`src/rtl/hs1way_arbiter_pkg.sv`:
```
// Shared helpers for the hs1way round-robin arbiter: width functions and the source index type.
package hs1way_arbiter_pkg;

    localparam int c_max_inputs = 16;
    localparam int c_max_src_w  = 4;

    typedef logic [c_max_src_w-1:0] t_src_idx;

    function automatic int f_clog2(input int value);
        int result;
        result = 0;
        for (int i = 0; i < 31; i++) begin
            if ((1 << i) < value) begin
                result = i + 1;
            end
        end
        return result;
    endfunction

    function automatic int f_ptr_width(input int depth);
        return f_clog2(depth);
    endfunction

    function automatic int f_occ_width(input int depth);
        return f_clog2(depth) + 1;
    endfunction

    // Round-robin successor; explicit wrap because the input count need not be a power of 2.
    function automatic t_src_idx f_next_src(input t_src_idx current, input int nb_inputs);
        t_src_idx next;
        if (int'(current) >= nb_inputs - 1) begin
            next = '0;
        end else begin
            next = current + t_src_idx'(1);
        end
        return next;
    endfunction

endpackage

```
`src/rtl/hs1way_fifo.sv`:
```
// Show-ahead register FIFO absorbing one hs1way input; a pop of a full FIFO frees the
// slot for a push arriving in the same cycle.
module hs1way_fifo
    import hs1way_arbiter_pkg::*;
#(
    parameter int g_data_size  = 8,
    parameter int g_fifo_depth = 4
) (
    input  logic                   p_clock,
    input  logic                   p_reset,
    input  logic                   p_push,
    input  logic [g_data_size-1:0] p_data,
    input  logic                   p_pop,
    output logic [g_data_size-1:0] p_head,
    output logic                   p_empty,
    output logic                   p_full
);

    localparam int c_ptr_w = f_ptr_width(g_fifo_depth);
    localparam int c_occ_w = f_occ_width(g_fifo_depth);
    localparam logic [c_occ_w-1:0] c_depth = c_occ_w'(g_fifo_depth);

    logic [g_data_size-1:0] mem_q [g_fifo_depth];
    logic [g_data_size-1:0] mem_d [g_fifo_depth];
    logic [c_ptr_w-1:0]     wr_ptr_q;
    logic [c_ptr_w-1:0]     wr_ptr_d;
    logic [c_ptr_w-1:0]     rd_ptr_q;
    logic [c_ptr_w-1:0]     rd_ptr_d;
    logic [c_occ_w-1:0]     occ_q;
    logic [c_occ_w-1:0]     occ_d;
    logic                   do_push;
    logic                   do_pop;

    assign p_empty = (occ_q == '0);
    assign p_full  = (occ_q == c_depth);
    assign p_head  = mem_q[rd_ptr_q];

    always_comb begin
        do_pop   = p_pop && !p_empty;
        do_push  = p_push && (!p_full || do_pop);
        mem_d    = mem_q;
        wr_ptr_d = wr_ptr_q;
        rd_ptr_d = rd_ptr_q;
        occ_d    = occ_q;

        if (do_push) begin
            mem_d[wr_ptr_q] = p_data;
            wr_ptr_d        = wr_ptr_q + c_ptr_w'(1);
        end

        if (do_pop) begin
            rd_ptr_d = rd_ptr_q + c_ptr_w'(1);
        end

        if (do_push && !do_pop) begin
            occ_d = occ_q + c_occ_w'(1);
        end else if (do_pop && !do_push) begin
            occ_d = occ_q - c_occ_w'(1);
        end
    end

    // Storage needs no reset: only the occupancy decides what is readable.
    always_ff @(posedge p_clock) begin
        mem_q <= mem_d;
    end

    always_ff @(posedge p_clock or posedge p_reset) begin
        if (p_reset) begin
            wr_ptr_q <= '0;
            rd_ptr_q <= '0;
            occ_q    <= '0;
        end else begin
            wr_ptr_q <= wr_ptr_d;
            rd_ptr_q <= rd_ptr_d;
            occ_q    <= occ_d;
        end
    end

endmodule

```
`src/rtl/hs1way_rr_arbiter.sv`:
```
// Merges several non-stallable hs1way streams onto one output: per-input FIFOs drained
// by a round-robin scheduler, one word per cycle, with sticky per-input drop flags.
module hs1way_rr_arbiter
    import hs1way_arbiter_pkg::*;
#(
    parameter int g_data_size  = 8,
    parameter int g_nb_inputs  = 4,
    parameter int g_fifo_depth = 4
) (
    input  logic                                 p_clock,
    input  logic                                 p_reset,
    input  logic [g_nb_inputs-1:0]               p_in_push,
    input  logic [g_nb_inputs*g_data_size-1:0]   p_in_data,
    output logic                                 p_out_push,
    output logic [g_data_size-1:0]               p_out_data,
    output logic [f_clog2(g_nb_inputs)-1:0]      p_out_source,
    output logic [g_nb_inputs-1:0]               p_overflow,
    input  logic [g_nb_inputs-1:0]               p_clear_overflow
);

    localparam int c_src_w = f_clog2(g_nb_inputs);

    logic [g_nb_inputs-1:0]                  fifo_empty;
    logic [g_nb_inputs-1:0]                  fifo_full;
    logic [g_nb_inputs-1:0]                  fifo_pop;
    logic [g_nb_inputs-1:0][g_data_size-1:0] fifo_head;

    logic [g_nb_inputs-1:0] grant_oh;
    logic                   grant_valid;
    logic [c_src_w-1:0]     grant_idx;
    logic [g_data_size-1:0] grant_data;
    logic [g_nb_inputs-1:0] drop;

    logic                   out_push_q;
    logic                   out_push_d;
    logic [g_data_size-1:0] out_data_q;
    logic [g_data_size-1:0] out_data_d;
    logic [c_src_w-1:0]     out_source_q;
    logic [c_src_w-1:0]     out_source_d;
    logic [c_src_w-1:0]     rr_ptr_q;
    logic [c_src_w-1:0]     rr_ptr_d;
    logic [g_nb_inputs-1:0] overflow_q;
    logic [g_nb_inputs-1:0] overflow_d;

    for (genvar i = 0; i < g_nb_inputs; i++) begin : g_fifo
        hs1way_fifo #(
            .g_data_size  (g_data_size),
            .g_fifo_depth (g_fifo_depth)
        ) u_fifo (
            .p_clock (p_clock),
            .p_reset (p_reset),
            .p_push  (p_in_push[i]),
            .p_data  (p_in_data[i*g_data_size +: g_data_size]),
            .p_pop   (fifo_pop[i]),
            .p_head  (fifo_head[i]),
            .p_empty (fifo_empty[i]),
            .p_full  (fifo_full[i])
        );
    end

    // Two passes give the wrap-around search: first at/after rr_ptr, then from input 0.
    always_comb begin
        grant_valid = 1'b0;
        grant_oh    = '0;
        for (int i = 0; i < g_nb_inputs; i++) begin
            if (!grant_valid && !fifo_empty[i] && (i >= int'(rr_ptr_q))) begin
                grant_valid = 1'b1;
                grant_oh[i] = 1'b1;
            end
        end
        for (int i = 0; i < g_nb_inputs; i++) begin
            if (!grant_valid && !fifo_empty[i]) begin
                grant_valid = 1'b1;
                grant_oh[i] = 1'b1;
            end
        end
    end

    always_comb begin
        grant_idx  = '0;
        grant_data = '0;
        for (int i = 0; i < g_nb_inputs; i++) begin
            if (grant_oh[i]) begin
                grant_idx  = c_src_w'(i);
                grant_data = fifo_head[i];
            end
        end
    end

    assign fifo_pop = grant_oh;

    // A full FIFO popped this cycle accepts the push, so only unpopped full inputs drop.
    always_comb begin
        out_push_d   = grant_valid;
        out_data_d   = out_data_q;
        out_source_d = out_source_q;
        rr_ptr_d     = rr_ptr_q;

        if (grant_valid) begin
            out_data_d   = grant_data;
            out_source_d = grant_idx;
            rr_ptr_d     = c_src_w'(f_next_src(t_src_idx'(grant_idx), g_nb_inputs));
        end

        drop       = p_in_push & fifo_full & ~fifo_pop;
        overflow_d = (overflow_q & ~p_clear_overflow) | drop;
    end

    always_ff @(posedge p_clock or posedge p_reset) begin
        if (p_reset) begin
            out_push_q   <= 1'b0;
            out_data_q   <= '0;
            out_source_q <= '0;
            rr_ptr_q     <= '0;
            overflow_q   <= '0;
        end else begin
            out_push_q   <= out_push_d;
            out_data_q   <= out_data_d;
            out_source_q <= out_source_d;
            rr_ptr_q     <= rr_ptr_d;
            overflow_q   <= overflow_d;
        end
    end

    assign p_out_push   = out_push_q;
    assign p_out_data   = out_data_q;
    assign p_out_source = out_source_q;
    assign p_overflow   = overflow_q;

endmodule

```
`config.mk`:
```
export PLATFORM = ihp-sg13g2
export DESIGN_NAME = hs1way_rr_arbiter
export DESIGN_NICKNAME = d
export VERILOG_FILES = /design/src/rtl/hs1way_arbiter_pkg.sv /design/src/rtl/hs1way_fifo.sv /design/src/rtl/hs1way_rr_arbiter.sv
export SDC_FILE = /design/constraint.sdc
export NUM_CORES = 1
export LEC_CHECK = 0
export ABC_AREA = 1
export CORE_MARGIN = 35
export CORE_UTILIZATION = 62
export DETAILED_ROUTE_END_ITERATION = 10
export DONT_BUFFER_PORTS = 1
export PLACE_DENSITY = 0.78
export SLEW_MARGIN = 20
export SYNTH_ARGS = -nofsm -noshare
export SYNTH_HDL_FRONTEND = slang
export SYNTH_SLANG_ARGS = --single-unit
```
`constraint.sdc`:
```
create_clock -name p_clock -period 2.1 [get_ports p_clock]
set_input_delay 0.21 -clock p_clock [delete_from_list [all_inputs] [get_ports p_clock]]
set_output_delay 0.21 -clock p_clock [all_outputs]
set_load 0.1 [all_outputs]
```
Word-level counts from Yosys, hierarchy flattened
Cells that the tools add are included.
{ "op_classes": {"add_sub_neg": 17, "multipliers": 0, "div_mod_pow": 0, "order_cmp": 16, "n_eq_ne": 4, "shift": 0, "mux": 55, "bitwise": 14, "reduce_logical": 65} }
{ "ops": {"columns": ["cell", "n"], "rows": [
  ["bitwise mux 32 bit", 4],
  ["2-to-1 mux 8 bit", 16],
  ["binary-select mux 8 bit (select 2 bit)", 4],
  ["demux 8 bit (select 2 bit)", 4],
  ["logical AND 1 bit", 30],
  ["greater-or-equal comparator 3 bit (second input constant)", 8],
  ["2-to-1 mux 3 bit", 8],
  ["NOT 2 -> 3 bit", 8],
  ["zero test 1 bit", 23],
  ["adder 2 x 1 -> 2 bit (second input constant)", 9],
  ["2-to-1 mux 1 bit", 16],
  ["adder 3 x 1 -> 3 bit (second input constant)", 4],
  ["AND 4 bit", 3],
  ["equality test 3 bit (second input constant)", 4],
  ["zero test 3 bit", 4],
  ["less-than comparator 3 x 1 -> 1 bit (second input constant)", 4],
  ["subtractor 3 x 1 -> 3 bit (second input constant)", 4],
  ["NOT 4 bit", 2],
  ["nonzero test 2 bit", 4],
  ["2-to-1 mux 2 bit", 3],
  ["greater-or-equal comparator 1 x 2 -> 1 bit (first input constant)", 2],
  ["logical OR 1 bit", 4],
  ["bitwise OR 4 bit", 1],
  ["greater-or-equal comparator 2 bit (first input constant)", 1],
  ["greater-or-equal comparator 2 bit (second input constant)", 1]
]} }
{ "word_totals": {"regBits": 173, "latch_bits": 0, "ramBits": 0, "mem_bits_ro": 0, "output_inout_bits": 15, "mem_count": 0} }

Logic depth before layout (Yosys ltp)
Gate-level depths: netlist (run 1).
{ "depth": {"word_depth": 34, "ltp_mapped": 16, "ltp_nobuf": 15} }

Cells and area by module
From an unflattened synthesis (run 1), not the netlist that was laid out.
{ "hier_totals": {"hier_cells": 982, "hier_area_um2": 16154.2} }
{ "modules_own_cells": {"columns": ["mod", "n_inst", "cells_each", "area_each_um2", "seq_area_each_um2"], "rows": [
  ["hs1way_fifo", 4, 211, 3572.3, 1910.6],
  ["hs1way_rr_arbiter", 1, 138, 1865.2, 832.8]
]} }

Least setup slack after synthesis (run 1)
No wires, ideal clock.
{ "synth_path": {"kind": "reg2reg", "start": "reg g_fifo[2].u_fifo.occ_q[0]", "end": "reg g_fifo[2].u_fifo.mem_q[22] (netlist name)", "setup_ps": 120, "arrival_time_ps": 1308, "required_time_ps": 1980, "setup_slack_ps": 672, "stages_incl_launch_ff": 13, "path_buffers": 1, "synth_period_minus_slack_ps": 1428, "path_cell_list": "dfrbpq_1 > nor3_2 > nor2b_1 > nor3_2 > nand3_1 > nand3_1 > nand2_2 > inv_4 > nand2_2 > nor2_2 > buf_8 > nor2_2 > a21oi_2"} }
{ "synth_between": {"elab_chain_cells": 20} }
{ "synth_rtl": {"columns": ["item", "line_no", "source"], "rows": [
  ["start: declaration", "hs1way_fifo.sv:29", "logic [c_occ_w-1:0] occ_q;"],
  ["start signal: assignment", "hs1way_fifo.sv:71", "occ_q <= '0;"],
  ["start signal: assignment", "hs1way_fifo.sv:75", "occ_q <= occ_d;"],
  ["zero test 3 bit", "hs1way_fifo.sv:34", "assign p_empty = (occ_q == '0);"],
  ["zero test 1 bit", "hs1way_fifo.sv:39, hs1way_rr_arbiter.sv:66, hs1way_rr_arbiter.sv:72", null],
  ["logical AND 1 bit (2 in series)", "hs1way_rr_arbiter.sv:66", "if (!grant_valid && !fifo_empty[i] && (i >= int'(rr_ptr_q))) begin"],
  ["2-to-1 mux 1 bit", "hs1way_rr_arbiter.sv:66", null],
  ["zero test 1 bit", "hs1way_rr_arbiter.sv:66", null],
  ["logical AND 1 bit", "hs1way_rr_arbiter.sv:66", null],
  ["2-to-1 mux 1 bit", "hs1way_rr_arbiter.sv:66", null],
  ["zero test 1 bit", "hs1way_rr_arbiter.sv:72", "if (!grant_valid && !fifo_empty[i]) begin"],
  ["[3 not listed]", null, null],
  ["logical AND 1 bit", "hs1way_rr_arbiter.sv:72", null],
  ["2-to-1 mux 1 bit", "hs1way_rr_arbiter.sv:72", null],
  ["zero test 1 bit", "hs1way_rr_arbiter.sv:72", null],
  ["logical AND 1 bit", "hs1way_rr_arbiter.sv:72", null],
  ["2-to-1 mux 1 bit", "hs1way_rr_arbiter.sv:72", null],
  ["logical AND 1 bit", "hs1way_fifo.sv:39", "do_pop = p_pop && !p_empty;"],
  ["logical OR 1 bit *", "hs1way_fifo.sv:40", "do_push = p_push && (!p_full || do_pop);"],
  ["logical AND 1 bit *", "hs1way_fifo.sv:40", null],
  ["end signal: assignment", "hs1way_fifo.sv:64", "mem_q <= mem_d;"],
  ["end: declaration", "hs1way_fifo.sv:23", "logic [g_data_size-1:0] mem_q [g_fifo_depth];"]
]} }
Every way passes the cells marked *; elsewhere a longest branch is shown, timed or not.
A chain may end at the register's enable or synchronous reset.

Final worst setup path (run 1)
{ "layout_path": {"start": "reg g_fifo[2].u_fifo.occ_q[0]", "end": "reg g_fifo[1].u_fifo.mem_q[21] (netlist name)"} }
{ "layout_between": {"elab_chain_cells": 17} }
{ "layout_rtl": {"columns": ["item", "line_no"], "rows": [
  ["zero test 3 bit *", "hs1way_fifo.sv:34"],
  ["zero test 1 bit *", "hs1way_rr_arbiter.sv:66"],
  ["logical AND 1 bit * (2 in series)", "hs1way_rr_arbiter.sv:66"],
  ["2-to-1 mux 1 bit *", "hs1way_rr_arbiter.sv:66"],
  ["zero test 1 bit", "hs1way_rr_arbiter.sv:66"],
  ["logical AND 1 bit", "hs1way_rr_arbiter.sv:66"],
  ["2-to-1 mux 1 bit *", "hs1way_rr_arbiter.sv:66"],
  ["zero test 1 bit", "hs1way_rr_arbiter.sv:72"],
  ["logical AND 1 bit", "hs1way_rr_arbiter.sv:72"],
  ["2-to-1 mux 1 bit *", "hs1way_rr_arbiter.sv:72"],
  ["zero test 1 bit *", "hs1way_rr_arbiter.sv:72"],
  ["logical AND 1 bit *", "hs1way_rr_arbiter.sv:72"],
  ["2-to-1 mux 1 bit *", "hs1way_rr_arbiter.sv:72"],
  ["logical AND 1 bit *", "hs1way_fifo.sv:39"],
  ["logical OR 1 bit *", "hs1way_fifo.sv:40"],
  ["logical AND 1 bit *", "hs1way_fifo.sv:40"],
  ["end signal: assignment", "hs1way_fifo.sv:64"],
  ["end: declaration", "hs1way_fifo.sv:23"]
]} }
Marks and branches as above.

==> summary.txt, run 1 <==
Outcome
  – Status: finished, violations left
  – Failing checks: max-fanout violations

Detailed routing
  – Vias per cell: 5.763
  – Via count: 6,299
  – Iter 0 DRT Violations: 298
  – Routed length per instance: 24.66 um
  – Post-route ant nets: 0
  – Drt total wl: 26.96 mm
  – DRC: 0
  – DRT Pass-1 Iters: 4

Timing
  – Setup Skew: 9.764 ps
  – Tightest Pin Transition: 488.6 ps
  – Setup repair after global routing missed its margin: false
  – Final worst path period share: 83.11%
  – Final hold vios: 0
  – Max-fanout violation count: 1
  – Max Slew Vio Count: 0
  – Min setup slack post-route: 354.6 ps
  – Slew headroom: 80.52%
  – Hold Slack: 13.73 ps
  – Setup TNS: 0 ps
  – Final Critical Period: 1745 ps
  – Achievable clock frequency: 0.5729 GHz
  – Final setup viols: 0

Synthesis
  – Mapped Cells: 860
  – Syn Area/Cell: 17.03 sq um
  – Yosys warnings: 1
  – Post-synth top area share: 57.86%
  – Post-synthesis sequential area ratio: 57.86%
  – Post-synthesis cell type count: 31
  – Synthesized area: 0.01465 sq mm
  – Top post-synthesis cells by area: dfrbpq_1 58%, o21ai_1 8.5%, nand2_1 7.4%, mux2_1 4.1%, a21oi_1 3.7%
  – Yosys top cell by area: dfrbpq_1
  – FF+latch count, synth: 173

Clock network
  – Clock Latency Late Sink: 370 ps
  – Num CTS Buffers: 49
  – Post-cts resize count: 0
  – Root buffer cell: buf_8
  – Clk buf depth: 3
  – Setup bufs post-CTS: 0
  – CTS Sinks: 173
  – Reg clk slew, reported paths: 30 ps
  – Hold_buf cts: 25
  – TritonCTS clock tree: done
  – CTS H-tree lvls: 5

Layout
  – Final design utilization: 77.76%
  – Non-filler instance count after layout: 1,093
  – Share of cells above drive strength 1: 7.411%
  – Layout fillers: 931
  – Fin nets: 1,124
  – # diodes: 0
  – Multi-input gate area: 0.005284 sq mm
  – Sequential standard cell area: 0.008475 sq mm
  – Area Growth Syn to Fin: 20.19%
  – Most common cell after layout, fill and taps aside: dfrbpq_1
  – Most used cells in the layout excluding fill and tap cells: 173 x dfrbpq_1, 150 x nand2_1, 138 x o21ai_1

Global routing
  – Vias in the first global route: 6,299
  – First-pass GRT wire length: 41.80 mm
  – Largest net degree at the start of global routing: 17
  – Initial antenna violation count: 0
  – GRT Total Usage: 7.053%
  – GRT overflow: 0

Pwr
  – Cell Pwr Density: 826.5 mW/mm^2
  – Leakage power: 439.3 nW
  – Maximum vdd ir drop: 25,670 uV

Setup path
  – R2R depth: 14
  – WP data required: 2340 ps
  – Critical R2R Launch: g_fifo[2].u_fifo.occ_q[0]
  – Crit path capture type: register
  – CP startpoint: g_fifo[2].u_fifo.occ_q[0]
  – Worst EP arrival: 1990 ps
  – Crit Path Class: register to register
  – Crit path capture: g_fifo[1].u_fifo.mem_q[21]
  – Startpoint types: register
  – CP Max Fanout: 8
  – RR Endpoint: g_fifo[1].u_fifo.mem_q[21]
  – R2R setup slack: 350 ps

Floorplan
  – FP Rows: 39
  – Core area: 0.02264 sq mm
  – Ports: 57
  – Tap Count: 0
  – Die height: 223.7 um
  – Initial Util: 64.70%
  – Die X: 223.7 um
  – Die ar.: 0.05005 sq mm

Hold path
  – Hold crit path type: input pin to register

Place
  – Placed Instances: 1,006
  – DP Worst Slack: 405.1 ps
  – Routability cong.: 0.5012
  – Count of input and output buffers: 0
  – HPWL Detailed: 19.80 mm

Flow run
  – MaxCap Viol Count: 0
## synthesized netlist by cell type
cell type	instances
a21o_1	2
a21oi_1	60
a21oi_2	5
a221oi_1	8
a22oi_1	20
buf_1	24
buf_2	8
buf_4	1
buf_8	4
dfrbpq_1	173
inv_1	95
inv_4	1
mux2_1	33
nand2_1	150
nand2_2	9
nand2b_1	5
nand2b_2	1
nand3_1	24
nand3b_1	2
nand4_1	1
nor2_1	43
nor2_2	12
nor2b_1	6
nor2b_2	1
nor3_1	6
nor3_2	2
nor4_1	1
o21ai_1	138
tiehi	1
xnor2_1	19
xor2_1	5
## critical path, stage by stage, from the launching register on
cell      delay, ps
dfrbpq_1        220
nor3_2          160
nor2b_1          80
nor3_2          130
nand2_1          70
nand2_1          50
inv_1            30
nand2_1          50
nand2_1         110
inv_1            90
nand2_1         130
nor2_2          150
buf_1           200
nand2_1          90
o21ai_1          40
## worst min-delay path by stage
stage,startpoint,endpoint,slack [ps],cells past startpoint
finish,p_in_data[29],g_fifo[3].u_fifo.mem_q[21],10,2
global route,p_clear_overflow[3],p_overflow[3],4,2
CTS,p_in_data[20],g_fifo[2].u_fifo.mem_q[4],6,2
detailed placement,g_fifo[3].u_fifo.wr_ptr_q[0],g_fifo[3].u_fifo.wr_ptr_q[0],280,1
global placement,g_fifo[3].u_fifo.wr_ptr_q[0],g_fifo[3].u_fifo.wr_ptr_q[0],270,1
floorplan,g_fifo[1].u_fifo.occ_q[2],g_fifo[1].u_fifo.occ_q[2],260,1
## stage by stage
| step | area (sq um) | total power, mW |
|---|---|---|
| 6_report | 17610 | 14.55 |
| 5_1_grt | 17610 | 15.27 |
| 4_1_cts | 17610 | 14.54 |
| 3_5_place_dp | 15620 | 11.11 |
| 3_3_place_gp | 15620 | 10.97 |
| 2_1_floorplan | 15570 | 10.14 |
## state kept, by name, summed over array words and instances (netlist names)
| name | cells |
|---|---|
| g_fifo.u_fifo.rd_ptr_q | 8 |
| rr_ptr_q | 2 |
| g_fifo.u_fifo.mem_q | 128 |
| g_fifo.u_fifo.wr_ptr_q | 8 |
| p_out_push | 1 |
| p_overflow | 4 |
| g_fifo.u_fifo.occ_q | 12 |
| p_out_data | 8 |
| p_out_source | 2 |
## area by class of cell
type	instances	share of cell area, %
repair buffers	81	4.637
clock inverters	13	0.4019
tie cells	128	5.276
clock buffers	49	8.543
multi-input cells	553	30.01
flip-flops and latches	173	48.13
inverters	96	2.999
## where the power goes
| group | switching (mW) | internal [mW] |
|---|---|---|
| Clock | 1.06 | 2.28 |
| Combinational | 2.08 | 1.37 |
| Sequential | 1.06 | 6.71 |
| Total | 4.19 | 10.4 |
## routing by layer
metal | up-vias | wire (um) | track usage (%)
Metal2 | 2849 | 13970 | 17.11
Metal4 | 2 | 1047 | 0.3384
Metal5 | - | 34 | 0
Metal1 | 3318 | - | -
Metal3 | 130 | 11910 | 11.37
## logic make-up after synthesis
logic type                after synthesis  synth area share, %
AOI/OAI and AO/OA                     233                15.20
xor gates and xnor gates               24                2.378
buffers and inverters                 133                6.032
DFF                                   173                57.86
muxes                                  33                4.087
other                                   1              0.04954
and+or+nand+nor                       263                14.39
No activity file was read; power rests on OpenSTA's default activity.
==> inputs of run 2 (changes only) <==
clock period = 1.8 ns   (was 2.1 ns; I/O delays follow)
==> run 2 against run 1 <==
  * The run still ends with max-fanout violations unresolved
  * Highest routed layer is now Metal4
  * Critical path type unchanged
  * Largest cell class unchanged
  * Critical endpoint is now g_fifo[2].u_fifo.mem_q[5]
  * Combinational power up 20%
  * Register-to-register slack worse by 200 ps
  * First-iteration DRC count down 3.4%
  * Flip-flop and latch count unchanged
  * Clock-buffer cell count unchanged
  * Via count up 1.6%
  * Critical path depth down 2
  * Final area up 2.2%
==> summary.txt, run 2 (synthesis gave the netlist of run 1 again) <==
Outcome
  – Status: finished, violations left
  – Failing checks: max-fanout violations

Timing
  – Final Critical Period: 1644 ps (-101.2 ps)
  – Max Slew Vio Count: 0 (unchanged)
  – Final worst path period share: 91.34% (+8.2 points)
  – Final setup viols: 0 (unchanged)
  – Slew headroom: 80.68% (+0.17 points)
  – Tightest Pin Transition: 484.4 ps (-4.167 ps)
  – Max-fanout violation count: 1 (unchanged)
  – Setup Skew: 7.437 ps (-2.327 ps)
  – Setup TNS: 0 ps (unchanged)
  – Achievable clock frequency: 0.6082 GHz (+6.2%)
  – Hold Slack: 40.21 ps (+26.49 ps)
  – Setup repair after global routing missed its margin: true
  – Final hold vios: 0 (unchanged)

Layout
  – Register with the most flip-flops: g_fifo.u_fifo.mem_q
  – Most common cell after layout, fill and taps aside: dfrbpq_1
  – Share of cells above drive strength 1: 7.946% (+0.54 points)
  – Area Growth Syn to Fin: 22.84%
  – Largest registers: g_fifo.u_fifo.mem_q x128, g_fifo.u_fifo.occ_q x12
  – Max FFs per register: 128 (unchanged)
  – Fin nets: 1,151 (+2.4%)
  – # diodes: 0 (unchanged)
  – Most used cells in the layout excluding fill and tap cells: 173 x dfrbpq_1, 149 x nand2_1, 138 x o21ai_1

Detailed routing
  – Routed length per instance: 24.17 um (-2.0%)
  – Drt total wl: 27.08 mm (+0.44%)
  – Vias per cell: 5.713 (-0.88%)
  – Metal4 routed WL: 1.064 mm (+1.6%)
  – Post-route ant nets: 0 (unchanged)
  – DRT Pass-1 Iters: 4 (unchanged)
  – Via count: 6,398 (+1.6%)
  – DRC: 0 (unchanged)
  – Metal2 WL: 14.07 mm (+0.74%)
  – Iter 0 DRT Violations: 288 (-3.4%)
  – Metal3 WL: 11.94 mm (+0.27%)

Setup path
  – CP Max Fanout: 8 (unchanged)
  – Startpoint types: register
  – CP cell instances: nor3_2, nor2b_1, nor3_2, nand3_1, nand3_1, nand2_2, inv_4, nand2_2, nor2_2, buf_4, nor2_1, a21oi_1
  – Crit Path Class: register to register
  – Slowest cell on crit path: dfrbpq_1
  – WP data required: 2040 ps (-300 ps)
  – Kind of cell adding the most delay to the critical path: simple AND/OR/NAND/NOR gates
  – CP Buf/Inv Count: 2 (-1)
  – Slowest stage delay, CP: 220 ps (about the same)
  – Crit path capture type: register
  – Worst EP arrival: 1880 ps (-110 ps)

Floorplan
  – FP Rows: 39 (unchanged)
  – Die height: 223.7 um (unchanged)
  – Tap Count: 0 (unchanged)
  – Die X: 223.7 um (unchanged)
  – Core area: 0.02264 sq mm (unchanged)
  – Die ar.: 0.05005 sq mm (unchanged)
  – Initial Util: 64.70% (unchanged)
  – Ports: 57 (unchanged)

Clock network
  – TritonCTS clock tree: done
  – Clk buf depth: 3 (unchanged)
  – Reg clk slew, reported paths: 30 ps (about the same)
  – Num CTS Buffers: 49 (unchanged)
  – Clock Latency Late Sink: 370 ps (about the same)
  – CTS Sinks: 173 (unchanged)
  – Root buffer cell: buf_8
  – CTS H-tree lvls: 5 (unchanged)

Global routing
  – Initial antenna violation count: 0 (unchanged)
  – GRT overflow: 0 (unchanged)
  – First-pass GRT wire length: 41.72 mm (-0.21%)
  – Vias in the first global route: 6,363 (+1.0%)
  – GRT Total Usage: 7.008% (-0.045 points)
  – Largest net degree at the start of global routing: 17 (unchanged)

Pwr
  – Cell Pwr Density: 947.7 mW/mm^2 (+15%)
  – Leakage power: 426.1 nW (-3.0%)
  – Maximum vdd ir drop: 20,140 uV (-22%)

Flow run
  – MaxCap Viol Count: 0 (unchanged)

Place
  – Count of input and output buffers: 0 (unchanged)
  – HPWL Detailed: 19.81 mm (about the same)
  – Routability cong.: 0.5054 (+0.84%)

Hold path
  – Hold crit path type: input pin to register
-- run 2: cell count changes in the layout (fill, tap and decap cells not counted) --
cell,previous run,this run
dlygate4sd3_1,25,41
buf_8,33,34
buf_4,0,3
buf_1,55,59
buf_2,1,4
nand2_1,150,149
nand2_2,9,10
-- run 2: layout make-up --
type | count | area [sq um]
sequential | 173 | 8475
clock buffer | 49 | 1504
inverter | 96 | 528.0
fill | 892 | 4648
timing repair buffer | 108 | 1201
multi-input combinational | 553 | 5287
clock inverter | 13 | 70.76
tie | 128 | 929.0
-- run 2: final timing paths --
check	from	to	slack, ps	depth (start not counted)
max	g_fifo[2].u_fifo.occ_q[0]	g_fifo[2].u_fifo.mem_q[5]	160	12
max in group asynchronous	p_reset	g_fifo[1].u_fifo.wr_ptr_q[1]	1240	3
min reg2reg	g_fifo[3].u_fifo.wr_ptr_q[0]	g_fifo[3].u_fifo.wr_ptr_q[0]	290	1
max reg2reg	g_fifo[2].u_fifo.occ_q[0]	g_fifo[2].u_fifo.mem_q[5]	160	12
min	p_in_push[3]	g_fifo[3].u_fifo.occ_q[0]	40	2
min in group asynchronous	p_reset	g_fifo[2].u_fifo.rd_ptr_q[0]	120	1
-- run 2: metal layers --
layer   vias up  global-route usage, %  share of wire, %
Metal5        -                      0                 0
Metal4        0                 0.2961               3.9
Metal3      150                  11.26                44
Metal2     2878                  17.09                52
Metal1     3370                      -                 -
-- run 2: where the power goes --
group / switching (mW) / internal (mW)
combinational: 2.46 / 1.67
clock: 1.25 / 2.66
sequential: 1.20 / 7.83
-- run 2: stage by stage --
stage               utilization (%)  cell area (sq um)  cells  worst slack (ps)  total power [mW]
floorplan                         -              15570    987             372.0             11.83
global placement              69.25              15680   1011             214.6             12.83
detailed placement            69.25              15680   1011             116.3             12.99
CTS                           79.16              17920   1114             83.48             17.05
global route                  79.47              18000   1120            -35.24             17.91
finish                        79.47              18000   1120             155.8             17.05
-- run 2: repair_timing --
action,4_1_cts,5_1_grt
endpoints found under the setup margin,0,25
hold buffers,41,0
resized for setup,0,6
setup buffers,0,6
endpoints found under the hold margin,129,0
==> inputs of run 3 (changes only) <==
CORE_MARGIN = 25   (was 35)
RECOVER_POWER = 25   (was default)
SYNTH_HIERARCHICAL = 1   (was default)
==> run 3 against run 2 <==
  * Clock power hardly changed
  * Final area is 5.3% higher
  * Global-route usage rose by 1.2 points
  * The run still ends with max-fanout violations unresolved
  * Sequential share of layout area shrank 2.3 points
==> summary.txt, run 3 <==
Floorplan
  – Die ar.: 0.04470 sq mm (-11%)
  – Ports: 57 (unchanged)
  – Die X: 211.4 um (-5.5%)
  – Tap Count: 0 (unchanged)
  – FP Rows: 42 (+7.7%)
  – Core area: 0.02553 sq mm (+13%)
  – Die height: 211.4 um (-5.5%)
  – Initial Util: 63.28% (-1.4 points)

Clock network
  – CTS Sinks: 173 (unchanged)
  – TritonCTS clock tree: done
  – Num CTS Buffers: 49 (unchanged)
  – Root buffer cell: buf_8
  – Clock Latency Late Sink: 370 ps (about the same)
  – Reg clk slew, reported paths: 30 ps (about the same)
  – Clk buf depth: 3 (unchanged)
  – CTS H-tree lvls: 5 (unchanged)

Setup path
  – R2R setup slack: 60 ps (-100 ps)
  – Worst EP arrival: 2000 ps (+120 ps)
  – Critical R2R Launch: g_fifo[1].u_fifo/occ_q[1]
  – Worst path most repeated cell: buf_1
  – CP Max Fanout: 5 (-3)
  – Startpoint types: register
  – Crit path capture type: register
  – Slowest cell on crit path: dfrbpq_2
  – Crit Path Class: register to register
  – CP cell instances: nor2_2, nand2_2, buf_1, buf_1, buf_1, buf_1, buf_1, buf_1, buf_1, buf_1, buf_1, buf_1, buf_1, buf_1, nand2_2, nand3_1, nand2_2, inv_2, nor3_1, nor2_1
  – WP data required: 2050 ps (about the same)
  – RR Endpoint: g_fifo[1].u_fifo/occ_q[2]
  – Slowest stage delay, CP: 190 ps (-30 ps)
  – R2R depth: 20 (+8)

Hold path
  – Hold crit path type: input pin to register
  – WHS Path Cells: 3 (+1)
  – Min-delay src: p_in_push[3]
  – WHS Endpoint: g_fifo[3].u_fifo/occ_q[0]

Synthesis
  – Top_reg_cell synth: dfrbpq_1
  – FF+latch count, synth: 173 (unchanged)
  – Mapped Cells: 982 (+14%)
  – Synthesized area: 0.01616 sq mm (+10%)
  – Commonest cells post-synth: 227 x nand2_1, 173 x dfrbpq_1, 140 x o21ai_1, 83 x inv_1, 69 x a21oi_1
  – Top post-synthesis cells by area: dfrbpq_1 52%, nand2_1 10%, o21ai_1 7.9%, buf_16 4.5%, a21oi_1 3.9%
  – Syn Area/Cell: 16.45 sq um (-3.4%)
  – Dominant cell by count in the synthesized netlist: nand2_1
  – Post-synth top area share: 52.46% (-5.4 points)
  – Yosys warnings: 7 (+6)
  – Post-synthesis cell type count: 26 (-16%)
  – Yosys top cell by area: dfrbpq_1
  – Post-synthesis sequential area ratio: 52.46% (-5.4 points)

Timing
  – Max-fanout violation count: 1 (unchanged)
  – Min setup slack post-route: 58.58 ps (-97.24 ps)
  – Final setup viols: 0 (unchanged)
  – Final hold vios: 0 (unchanged)
  – Setup repair after global routing missed its margin: true
  – Setup Skew: 7.998 ps (+0.5607 ps)
  – Slew headroom: 80.67% (about the same)
  – Tightest Pin Transition: 484.7 ps (+0.3209 ps)
  – Final worst path period share: 96.75% (+5.4 points)
  – Achievable clock frequency: 0.5742 GHz (-5.6%)
  – Max Slew Vio Count: 0 (unchanged)
  – Setup TNS: 0 ps (unchanged)
  – Final Critical Period: 1741 ps (+97.24 ps)

Place
  – Routability cong.: 0.5038 (-0.32%)
  – Count of input and output buffers: 0 (unchanged)
  – Placed Instances: 1,132 (+12%)
  – DP Worst Slack: -37.63 ps (-153.9 ps)
  – Placement Cell Area: 0.01636 sq mm (+4.3%)
  – HPWL Detailed: 20.57 mm (+3.8%)

Layout
  – Non-filler instance count after layout: 1,267 (+13%)
  – Most used cells in the layout excluding fill and tap cells: 224 x nand2_1, 169 x dfrbpq_1, 140 x o21ai_1
  – Area Growth Syn to Fin: 17.28%
  – Max FFs per register: 128 (unchanged)
  – Largest registers: g_fifo.u_fifo/mem_q x128, g_fifo.u_fifo/occ_q x12
  – # diodes: 0 (unchanged)
  – Fin nets: 1,298 (+13%)
  – Final instance area: 0.01895 sq mm (+5.3%)
  – Register with the most flip-flops: g_fifo.u_fifo/mem_q
  – Share of cells above drive strength 1: 12.39% (+4.4 points)
  – Most common cell after layout, fill and taps aside: nand2_1

Global routing
  – GRT Total Usage: 8.256% (+1.2 points)
  – Vias in the first global route: 7,118 (+12%)
  – First-pass GRT wire length: 43.98 mm (+5.4%)
  – GRT overflow: 0 (unchanged)
  – Initial antenna violation count: 0 (unchanged)
  – Largest net degree at the start of global routing: 17 (unchanged)

Outcome
  – Failing checks: max-fanout violations
  – Status: finished, violations left

Detailed routing
  – Drt total wl: 28.59 mm (+5.6%)
  – Via count: 7,202 (+13%)
  – Post-route ant nets: 0 (unchanged)
  – DRT Pass-1 Iters: 5 (+1)
  – Vias per cell: 5.684 (-0.49%)
  – Iter 0 DRT Violations: 403 (+40%)
  – Routed length per instance: 22.56 um (-6.7%)
  – DRC: 0 (unchanged)

Pwr
  – Cell Pwr Density: 930.1 mW/mm^2 (-1.9%)
  – Maximum vdd ir drop: 39,580 uV (+97%)
  – Leakage power: 547.4 nW (+28%)

Flow run
  – MaxCap Viol Count: 0 (unchanged)
run 3: changes by cell type in the layout (fill, tap and decap cells not counted), sizes merged, moves of 12 or more:
| cell | delta |
|---|---|
| mux2 | -33 |
| a22oi | +12 |
| buf | +40 |
| nand2 | +115 |
| nand3 | +30 |
| nor2 | -22 |
run 3: how the worst max path moves through the flow:
stage	from	to	slack [ps]
2_1_floorplan	g_fifo[0].u_fifo/occ_q[0]	g_fifo[2].u_fifo/mem_q[16]	80
3_3_place_gp	g_fifo[0].u_fifo/occ_q[0]	g_fifo[0].u_fifo/mem_q[8]	50
3_5_place_dp	g_fifo[0].u_fifo/occ_q[0]	g_fifo[0].u_fifo/mem_q[13]	-40
4_1_cts	g_fifo[0].u_fifo/occ_q[0]	g_fifo[2].u_fifo/mem_q[16]	3
5_1_grt	g_fifo[1].u_fifo/occ_q[1]	g_fifo[1].u_fifo/occ_q[2]	-100
6_report	g_fifo[1].u_fifo/occ_q[1]	g_fifo[1].u_fifo/occ_q[2]	60
run 3: logic make-up after synthesis:
kind of cell	Yosys count	share of synthesized area, %
DFF	173	52.46
AOI/OAI and AO/OA	242	13.96
other	4	0.1797
buffers and inverters	146	11.36
and+or+nand+nor	397	20.24
xor gates and xnor gates	20	1.797
run 3: stage by stage:
stage / utilization, % / power, mW / hold WS, ps
after floorplan: - / 12.64 / 261.3
after global placement: 64.08 / 13.19 / 264.7
after detailed placement: 64.08 / 13.38 / 267.6
after CTS: 73.14 / 17.46 / 12.86
after global routing: 74.22 / 18.56 / 22.78
final: 74.22 / 17.62 / 32.30
run 3: area by class of cell:
class,instances,area [sq um]
flip-flops and latches,173,8482
fillers,1114,6581
multi-input cells,659,5828
repair buffers,150,1571
clock buffers,49,1504
tie cells,128,929.0
inverters,95,562.5
clock inverters,13,70.76
run 3: critical path, delay by kind of cell (launching register included):
| family | cells | cell delay (ps) |
|---|---|---|
| buffers and inverters | 13 | 860 |
| DFF | 1 | 190 |
| and+or+nand+nor | 7 | 580 |
run 3: per-layer routing:
layer	track usage (%)	routed length, um	vias up	share of wire, %
Metal1	-	-	3770	-
Metal4	0	844	0	3.0
Metal2	20.90	15540	3265	54
Metal3	12.97	12200	167	43
Metal5	0	0	-	0
run 3: what timing repair did:
action,CTS,global route
resized for setup,7,27
endpoints found under the hold margin,122,0
endpoints found under the setup margin,26,118
setup buffers,3,27
hold buffers,43,0
pin swaps,0,10
run 3: power by group:
part | total (mW) | switching (mW) | internal, mW
sequential | 9.01 | 1.25 | 7.76
clock | 3.89 | 1.23 | 2.66
combinational | 4.72 | 2.86 | 1.86
